==> src/rtl/ddr_cmd_arbiter.sv <==
// ----------------------------------------------------------------------------
// ddr_cmd_arbiter
//   Shares one DDR controller command interface between NUM_REQ requesters.
//   Every requester owns two pending slots: slot 2i holds its write and slot
//   2i+1 holds its read. A one-cycle start pulse loads a slot. Pending slots
//   are granted round-robin, and only one DDR command is outstanding at a time.
//   The controller's done, and any read data, is routed back to the requester
//   that issued the command. A watchdog forces completion if the controller
//   never answers.
//
// Ports
//   clk, rst_n                  clock, asynchronous active-low reset
//   req_wr_start/addr/data      per-requester write pulse plus payload (packed)
//   req_rd_start/addr           per-requester read pulse plus address (packed)
//   req_wr_done/req_rd_done     one-cycle completion pulse per requester
//   req_rd_data                 read data of the most recent read completion
//   ddr_wr_*/ddr_rd_*           controller command/response interface
//   busy                        a command is being issued or awaited
//   overflow_err, timeout_err   sticky error flags, cleared by err_clr
// ----------------------------------------------------------------------------
module ddr_cmd_arbiter #(
   parameter int NUM_REQ = 2,
   parameter int ADDR_W  = 32,
   parameter int DATA_W  = 256,
   parameter int TIMEOUT = 1023
) (
   input  logic                      clk,
   input  logic                      rst_n,
   input  logic [NUM_REQ-1:0]        req_wr_start,
   input  logic [NUM_REQ*ADDR_W-1:0] req_wr_addr,
   input  logic [NUM_REQ*DATA_W-1:0] req_wr_data,
   input  logic [NUM_REQ-1:0]        req_rd_start,
   input  logic [NUM_REQ*ADDR_W-1:0] req_rd_addr,
   output logic [NUM_REQ-1:0]        req_wr_done,
   output logic [NUM_REQ-1:0]        req_rd_done,
   output logic [DATA_W-1:0]         req_rd_data,
   output logic                      ddr_wr_start,
   output logic [ADDR_W-1:0]         ddr_wr_addr,
   output logic [DATA_W-1:0]         ddr_wr_data,
   input  logic                      ddr_wr_done,
   output logic                      ddr_rd_start,
   output logic [ADDR_W-1:0]         ddr_rd_addr,
   input  logic                      ddr_rd_done,
   input  logic [DATA_W-1:0]         ddr_rd_data,
   output logic                      busy,
   output logic                      overflow_err,
   output logic                      timeout_err,
   input  logic                      err_clr
);

   localparam int NUM_SLOT = 2 * NUM_REQ;
   localparam int SLOT_W   = $clog2(NUM_SLOT);
   localparam int CNT_W    = $clog2(TIMEOUT + 1);
   localparam logic [SLOT_W:0]  NUM_SLOT_L = NUM_SLOT[SLOT_W:0];
   localparam logic [CNT_W-1:0] WD_LAST    = CNT_W'(TIMEOUT - 1);

   typedef enum logic [1:0] {ST_IDLE, ST_ISSUE, ST_WAIT} state_t;

   state_t              state, state_nxt;
   logic [NUM_SLOT-1:0] pend;
   logic [ADDR_W-1:0]   slot_addr [NUM_SLOT];
   logic [DATA_W-1:0]   slot_data [NUM_REQ];
   logic [SLOT_W-1:0]   rr_ptr, gnt_slot;
   logic [CNT_W-1:0]    wd_cnt;

   logic [NUM_SLOT-1:0] start_vec, pend_rot, gnt_mask;
   logic [ADDR_W-1:0]   start_addr [NUM_SLOT];
   logic [SLOT_W-1:0]   pick_off, pick_slot;
   logic [SLOT_W:0]     pick_sum;
   logic                pick_vld;
   logic [ADDR_W-1:0]   pick_addr;
   logic [DATA_W-1:0]   pick_data;
   logic [NUM_REQ-1:0]  wr_sel, rd_sel;
   logic                grant, done_hit, wd_fire, finish, overflow_hit;

   // Flatten the requester ports into slot order.
   always_comb begin
      start_vec = '0;
      for (int i = 0; i < NUM_REQ; i++) begin
         start_vec[2*i]    = req_wr_start[i];
         start_vec[2*i+1]  = req_rd_start[i];
         start_addr[2*i]   = req_wr_addr[i*ADDR_W +: ADDR_W];
         start_addr[2*i+1] = req_rd_addr[i*ADDR_W +: ADDR_W];
      end
   end

   // Round-robin pick: rotate pending so that rr_ptr lands at bit 0, take the
   // lowest set bit, then rotate the offset back into a slot number.
   // NOTE: every combinational output gets a default first, so no path can
   // leave it unassigned and infer a latch.
   always_comb begin
      pick_vld  = 1'b0;
      pick_off  = '0;
      pick_addr = '0;
      pick_data = '0;
      pend_rot  = NUM_SLOT'({pend, pend} >> rr_ptr);
      for (int k = NUM_SLOT - 1; k >= 0; k--) begin
         if (pend_rot[k]) begin
            pick_vld = 1'b1;
            pick_off = SLOT_W'(k);
         end
      end
      pick_sum = {1'b0, rr_ptr} + {1'b0, pick_off};
      if (pick_sum >= NUM_SLOT_L) pick_sum = pick_sum - NUM_SLOT_L;
      pick_slot = pick_sum[SLOT_W-1:0];
      for (int s = 0; s < NUM_SLOT; s++)
         if (pick_slot == SLOT_W'(s)) pick_addr = slot_addr[s];
      for (int i = 0; i < NUM_REQ; i++)
         if (pick_slot == SLOT_W'(2*i)) pick_data = slot_data[i];
   end

   // One-hot decodes of the slot being granted and of the slot in flight.
   always_comb begin
      gnt_mask = '0;
      wr_sel   = '0;
      rd_sel   = '0;
      for (int s = 0; s < NUM_SLOT; s++)
         gnt_mask[s] = grant && (pick_slot == SLOT_W'(s));
      for (int i = 0; i < NUM_REQ; i++) begin
         wr_sel[i] = (gnt_slot == SLOT_W'(2*i));
         rd_sel[i] = (gnt_slot == SLOT_W'(2*i+1));
      end
   end

   // A pulse into the slot that is granted on this same edge simply re-arms
   // it; that is a new request, not an overflow.
   assign overflow_hit = |(start_vec & pend & ~gnt_mask);

   always_ff @(posedge clk or negedge rst_n) begin
      if (!rst_n) state <= ST_IDLE;
      else        state <= state_nxt;
   end

   always_comb begin
      state_nxt = state;
      grant     = 1'b0;
      done_hit  = 1'b0;
      wd_fire   = 1'b0;
      case (state)
         ST_IDLE: begin
            if (pick_vld) begin
               grant     = 1'b1;
               state_nxt = ST_ISSUE;
            end
         end
         ST_ISSUE: state_nxt = ST_WAIT;
         ST_WAIT: begin
            // Only the done of the granted command type counts.
            done_hit = gnt_slot[0] ? ddr_rd_done : ddr_wr_done;
            wd_fire  = !done_hit && (wd_cnt == WD_LAST);
            if (done_hit || wd_fire) state_nxt = ST_IDLE;
         end
         default: state_nxt = ST_IDLE;
      endcase
   end

   assign finish = done_hit | wd_fire;
   assign busy   = (state != ST_IDLE);

   // NOTE: sequential state uses non-blocking assignments only, so every
   // register samples the pre-edge values no matter how the statements are
   // ordered.
   always_ff @(posedge clk or negedge rst_n) begin
      if (!rst_n) begin
         // NOTE: the slot storage is cleared explicitly as well, so that a
         // freshly reset part never shows a stale address on ddr_*_addr.
         pend <= '0;
         for (int s = 0; s < NUM_SLOT; s++) slot_addr[s] <= '0;
         for (int i = 0; i < NUM_REQ; i++)  slot_data[i] <= '0;
         rr_ptr       <= '0;
         gnt_slot     <= '0;
         wd_cnt       <= '0;
         ddr_wr_start <= 1'b0;
         ddr_rd_start <= 1'b0;
         ddr_wr_addr  <= '0;
         ddr_wr_data  <= '0;
         ddr_rd_addr  <= '0;
         req_wr_done  <= '0;
         req_rd_done  <= '0;
         req_rd_data  <= '0;
         overflow_err <= 1'b0;
         timeout_err  <= 1'b0;
      end else begin
         ddr_wr_start <= 1'b0;
         ddr_rd_start <= 1'b0;
         req_wr_done  <= '0;
         req_rd_done  <= '0;

         pend <= (pend & ~gnt_mask) | start_vec;
         for (int s = 0; s < NUM_SLOT; s++)
            if (start_vec[s]) slot_addr[s] <= start_addr[s];
         for (int i = 0; i < NUM_REQ; i++)
            if (req_wr_start[i]) slot_data[i] <= req_wr_data[i*DATA_W +: DATA_W];

         // The start pulse is registered on the grant edge, so it is high for
         // exactly the ISSUE cycle.
         if (grant) begin
            gnt_slot <= pick_slot;
            if (pick_slot[0]) begin
               ddr_rd_start <= 1'b1;
               ddr_rd_addr  <= pick_addr;
            end else begin
               ddr_wr_start <= 1'b1;
               ddr_wr_addr  <= pick_addr;
               ddr_wr_data  <= pick_data;
            end
         end

         if (state == ST_ISSUE)     wd_cnt <= '0;
         else if (state == ST_WAIT) wd_cnt <= wd_cnt + 1'b1;

         if (finish) begin
            req_wr_done <= wr_sel;
            req_rd_done <= rd_sel;
            if (gnt_slot[0]) req_rd_data <= done_hit ? ddr_rd_data : '0;
            rr_ptr <= (gnt_slot == SLOT_W'(NUM_SLOT - 1)) ? '0 : gnt_slot + 1'b1;
         end

         if (err_clr) begin
            overflow_err <= 1'b0;
            timeout_err  <= 1'b0;
         end else begin
            if (overflow_hit) overflow_err <= 1'b1;
            if (wd_fire)      timeout_err  <= 1'b1;
         end
      end
   end

endmodule

==> config.mk <==
export PLATFORM = ihp-sg13g2
export DESIGN_NAME = ddr_cmd_arbiter
export DESIGN_NICKNAME = d
export VERILOG_FILES = /design/src/rtl/ddr_cmd_arbiter.sv
export SDC_FILE = /design/constraint.sdc
export NUM_CORES = 2
export LEC_CHECK = 0
export ABC_AREA = 1
export BUFFER_PORTS_ARGS = -buffer_cell sg13g2_buf_2
export CORE_ASPECT_RATIO = 1.25
export CORE_MARGIN = 25
export CORE_UTILIZATION = 35
export DETAILED_ROUTE_END_ITERATION = 10
export PLACE_DENSITY = 0.61
export REMOVE_ABC_BUFFERS = 1
export SYNTH_ARGS = -nofsm -noshare
export SYNTH_HDL_FRONTEND = slang
export SYNTH_SLANG_ARGS = --single-unit
==> constraint.sdc <==
create_clock -name clk -period 2.35 [get_ports clk]
set_input_delay 0.47 -clock clk [delete_from_list [all_inputs] [get_ports clk]]
set_output_delay 0.47 -clock clk [all_outputs]
set_load 0.01 [all_outputs]
## Yosys cells after proc, flatten, opt, wreduce, memory -nomap -nowiden

Cells that the tools add are included.

- Add/sub/neg operators: 4
- Magnitude comparators: 1
- Eq/ne operators: 11
- Shift-type cells: 1
- Mux-type cells: 37
- Bitwise operators: 7
- Reductions and logical operators: 19

Operators by type and width:

| operator | count |
|---|---|
| $mux W256 | 3 |
| $mux W32 | 4 |
| $mux W10 | 2 |
| $mux W2 | 10 |
| $mux W1 | 17 |
| $and A4 B4 Y4 | 3 |
| $add A10 B1 Y10 const B | 1 |
| $eq A10 B10 Y1 const B | 1 |
| $eq A2 B2 Y1 const B | 5 |
| $reduce_and A2 Y1 | 4 |
| $reduce_bool A2 Y1 | 4 |
| $shr A8 B2 Y4 | 1 |
| $eq A2 B1 Y1 const B | 3 |
| $logic_not A2 Y1 | 3 |
| $pmux W2 S3 | 1 |
| $logic_and A1 B1 Y1 | 5 |
| $ne A2 B2 Y1 const B | 2 |
| $not A4 Y4 | 1 |
| $or A4 B4 Y4 | 1 |
| $reduce_or A4 Y1 | 1 |
| $add A2 B2 Y3 | 1 |
| $ge A3 B3 Y1 const B | 1 |
| $add A2 B1 Y2 const B | 1 |
| $sub A2 B1 Y2 const B | 1 |
| other kinds (4) | 4 |

- Flip-flop bits (word level): 1244
- Input bits: 905
- Logic and storage cells: 101

## Longest topological paths before layout

- Depth in word-level cells: 15
- Depth in mapped cells: 21

## Worst setup path before layout

Ideal clock, no wire load.

- Kind: input to register
- From: input port ddr_wr_done
- To: register req_rd_data[137]
- Library setup time: 0.121 ns
- Arrival: 1.390 ns
- Data required time: 2.229 ns
- Slack: 0.839 ns
- Stages: 10
- Cell sequence: mux2_1 > or4_1 > nand2b_1 > nand2_2 > inv_1 > nor2_2 > buf_8 > buf_8 > buf_4 > o21ai_1

- Word-level cells in the longest chain between the ends: 6
- Elaborated cells on any way between the ends: 8
- Those cells by class: mux: 4; bitwise: 1; reduce/logical: 3

RTL lines:

| element | RTL line | source |
|---|---|---|
| from (decl) | 40 | `input logic ddr_wr_done,` |
| $mux W1 * | 149 | `done_hit = gnt_slot[0] ? ddr_rd_done : ddr_wr_done;` |
| $logic_not A1 Y1 | 150 | `wd_fire = !done_hit && (wd_cnt == WD_LAST);` |
| $logic_and A1 B1 Y1 | 150 |  |
| $mux W1 | 139 | `case (state)` |
| $or A1 B1 Y1 | 157 | `assign finish = done_hit \| wd_fire;` |
| $reduce_and A2 Y1 (no source line) | - |  |
| to (signal assigned) | 215 | `if (gnt_slot[0]) req_rd_data <= done_hit ? ddr_rd_data : '0;` |
| to (decl) | 36 | `output logic [DATA_W-1:0] req_rd_data,` |

Mark *: on every way between the ends. The rest lies on a longest branch, timed or not.
A chain may end at the register's enable or synchronous reset.

## Final worst setup path

- From: register rr_ptr[0]
- To: register ddr_wr_data[171]

- Word-level cells in the longest chain between the ends: 11
- Elaborated cells on any way between the ends: 21
- Those cells by class: add/sub: 2; order compare: 1; eq/ne: 1; shift: 1; mux: 13; bitwise: 1; reduce/logical: 2

RTL lines:

| element | RTL line | source |
|---|---|---|
| from (decl) | 63 | `logic [SLOT_W-1:0] rr_ptr, gnt_slot;` |
| from (signal assigned) | 216 | `rr_ptr <= (gnt_slot == SLOT_W'(NUM_SLOT - 1)) ? '0 : gnt_slot + 1'b1;` |
| $shr A8 B2 Y4 | 96 | `pend_rot = NUM_SLOT'({pend, pend} >> rr_ptr);` |
| $mux W2 (4 in a row) | 98 | `if (pend_rot[k]) begin` |
| $add A2 B2 Y3 | 103 | `pick_sum = {1'b0, rr_ptr} + {1'b0, pick_off};` |
| $ge A3 B3 Y1 / $sub A2 B1 Y2 (equally long branches) | 104 | `if (pick_sum >= NUM_SLOT_L) pick_sum = pick_sum - NUM_SLOT_L;` |
| $mux W2 | 104 |  |
| $logic_not A2 Y1 | 109 | `if (pick_slot == SLOT_W'(2*i)) pick_data = slot_data[i];` |
| $mux W256 (2 in a row) | 109 |  |
| to (signal assigned) | 205 | `ddr_wr_data <= pick_data;` |
| to (decl) | 39 | `output logic [DATA_W-1:0] ddr_wr_data,` |

Several ways; a longest one is shown, not always the timed one.

==> impl_metrics.tcl <==
set metrics [dict create \
    post_drt_wl_per_cell_um 51.58 \
    fin_area_um2 121100 \
    yosysTopAreaCellShare 0.6337 \
    critPathLaunchType "flip-flop" \
    synth_commonest_cells "1244 x dfrbpq_1, 641 x mux2_1, 306 x nand3_1" \
    crit_type "reg -> reg" \
    via_per_inst 6.486 \
    rsz0062_at_grt "false" \
    place_area_um2 111600 \
    maxCapViolations 0 \
    htree_levels 5 \
    post-cts-setup-buffers 0 \
    drc_errors 0 \
    maxSlewHeadroom 0.8499 \
    vias 41440 \
    path_max_fanout 8 \
    post-place-ws_ns 0.1527 \
    path_buf_inv 8 \
    slowest_delay_ns 0.32 \
    worst_pin_slew_ns 0.3764 \
    antenna_found_initial 5 \
    dieArea_um2 330000 \
    hold_viol 0 \
    drtIter0Drc 3186 \
    wl_mm 329.6 \
    cpMaxStageDelayCell "dfrbpq_1" \
    first_pass_iters 5 \
    yosys.area.top_type "dfrbpq_1" \
    die_h_um 636.1 \
    drive_gt1_frac 0.3550 \
    start_util 0.3530 \
    cts_root_buf "buf_16" \
    reg2reg_slack_ns 0.21 \
    drv_slew 0 \
    io_buffers 1489 \
    synth_most_common_cell "dfrbpq_1" \
    synthCells 4207 \
    grt_pass1_wl_mm 434.6 \
    worst_ep_arrival_time_ns 2.44 \
    clkTransAtPathRegs_ns 0.03 \
    cp_cell_sequence "inv_8 -> nand2_2 -> nand3_1 -> nand2_2 -> nand2_2 -> nand2_2 -> nand3_1 -> buf_1 -> inv_2 -> nand2_2 -> nand2_2 -> inv_4 -> nor2b_2 -> buf_16 -> buf_8 -> buf_2 -> buf_1 -> a22oi_1 -> a21oi_2" \
    setup_viol_count_final 0 \
    worstHoldPathType "in -> reg" \
    num_rows 154 \
    violations "max-fanout violations" \
    tritoncts "built" \
    path_common_cell "nand2_2" \
    ctsResizeCount 0 \
    cp-end-kind "flip-flop" \
    tns_ns 0 \
    routed-wl-metal4_mm 15.41 \
    cts_buffer_depth 4 \
    utilization 0.4447 \
    wl_metal3_mm 155.0 \
    cts-buffers-inserted 205 \
    ir_worst_vdd_mv 17.05 \
    cts_hold_buf 0 \
    stdcell_count 6390 \
    clock_latency_ns 0.44 \
    grt_usage 0.1240 \
    ys_warn_count 1 \
    wl_metal2_mm 158.8 \
    syn_avg_cell_area_um2 22.86 \
    grt_overflow 0 \
    num_io_pins 1490 \
    grt_max_degree 17 \
    drv_fanout 1 \
    path_delay_family "buffers and inverters" \
    synth_area_um2 96180 \
    cts.sinks 1244 \
    dp.cells 6176 \
    final_nets 7290 \
    place_hpwl_mm 281.2 \
    ant_nets 0 \
    seq_area_frac_synth 0.6337 \
    finalCriticalPeriod_ns 2.141 \
    fmax_ghz 0.4672 \
    netlist_top_cells_area "dfrbpq_1 63%, mux2_1 12%, a22oi_1 3.2%" \
    ys_types 29 \
    fin_crit_sh 0.9109 \
    yosys_register_bits 1244 \
    core-area_um2 272400 \
    area_growth_syn_to_layout_pct 25.95 \
    fin_skew_ns 0.01967 \
    cp.required_ns 2.65 \
    ys.flop_type "dfrbpq_1" \
    gp_congestion 0.7449 \
    power.leakage_nw 10420 \
    run_status "finished, violations left" \
    worst_slack_ns 0.2094 \
    power.density_nw_per_um2 722.3 \
    grt_pass1_vias 43030 \
    tap_cells 0 \
    die_w_um 518.9 \
]
## through the flow
step / total power [W] / hold slack, ns
global route: 0.09101 / 0.05584
detailed placement: 0.06777 / 0.2821
CTS: 0.08738 / 0.04255
global placement: 0.06720 / 0.2724
floorplan: 0.04884 / 0.2576
finish: 0.08750 / 0.1702
## final timing paths
kind / startpoint / cells after the start / to
max: rr_ptr[0] / 19 / ddr_wr_data[171]
max in group asynchronous: rst_n / 5 / ddr_wr_data[170]
max reg2reg: rr_ptr[0] / 19 / ddr_wr_data[171]
min reg2reg: wd_cnt[9] / 1 / wd_cnt[9]
min in group asynchronous: rst_n / 2 / slot_data[188]
min: err_clr / 2 / timeout_err
## placed cells by master, fill, tap and decap left out, types with 2 or more instances in the layout
master and n:
buf_4 21, inv_1 276, a22oi_1 288, nor2_2 3
buf_1 585, buf_8 53, dfrbpq_1 1244, a21o_1 4
nand2_1 164, inv_4 4, inv_2 5, buf_2 1618
nor2_1 275, mux2_1 641, buf_16 213, nand2b_1 3
nand4_1 2, nor2b_2 2, nand3b_1 2, antennanp 2
nand2_2 145, a21oi_2 203, nand3_1 306, o21ai_1 261
a21oi_1 64, nor2b_1 2
## sequential cells by signal, indices dropped and copies added, names as in the netlist, 2 cells and up
name / cells
slot_data: 512
state: 2
ddr_wr_addr: 32
slot_addr: 128
req_rd_done: 2
gnt_slot: 2
req_rd_data: 256
wd_cnt: 10
req_wr_done: 2
ddr_rd_addr: 32
pend: 4
ddr_wr_data: 256
rr_ptr: 2
## logic make-up after synthesis
| group | synth area share |
|---|---|
| multiplexers | 0.1209 |
| AND/OR/NAND/NOR | 0.08026 |
| flip-flops | 0.6337 |
| AO/OA/AOI/OAI | 0.09447 |
| buffers and inverters | 0.07060 |
## where the power goes
part | internal, W | switching [W]
clock | 0.0129 | 0.00668
sequential | 0.0371 | 0.00280
combinational | 0.0110 | 0.0169
## metal layers
layer,share of wire,track usage,vias to the layer above
Metal1,-,-,19970
Metal2,0.48,0.2822,20230
Metal3,0.47,0.2089,1213
Metal4,0.047,0.01204,30
Metal5,0.0012,0.0002843,-
## area by class of cell
class | instances | area [um^2]
Clock buffer | 209 | 9480
Timing Repair Buffer | 2281 | 20660
Fill cell | 15610 | 151300
Antenna cell | 2 | 10.89
Clock inverter | 1 | 10.89
Sequential cell | 1244 | 60940
Multi-Input combinational cell | 2368 | 28440
Inverter | 285 | 1589
## worst reg2reg max path: stages, from the launching register on
cell and delay (ns):
dfrbpq_1 0.32, inv_8 0.07, nand2_2 0.05, nand3_1 0.09, nand2_2 0.07, nand2_2 0.06, nand2_2 0.04, nand3_1 0.11
buf_1 0.16, inv_2 0.04, nand2_2 0.05, nand2_2 0.06, inv_4 0.03, nor2b_2 0.12, buf_16 0.13, buf_8 0.11
buf_2 0.12, buf_1 0.15, a22oi_1 0.14, a21oi_2 0.09
(Power assumes the default switching activity.)
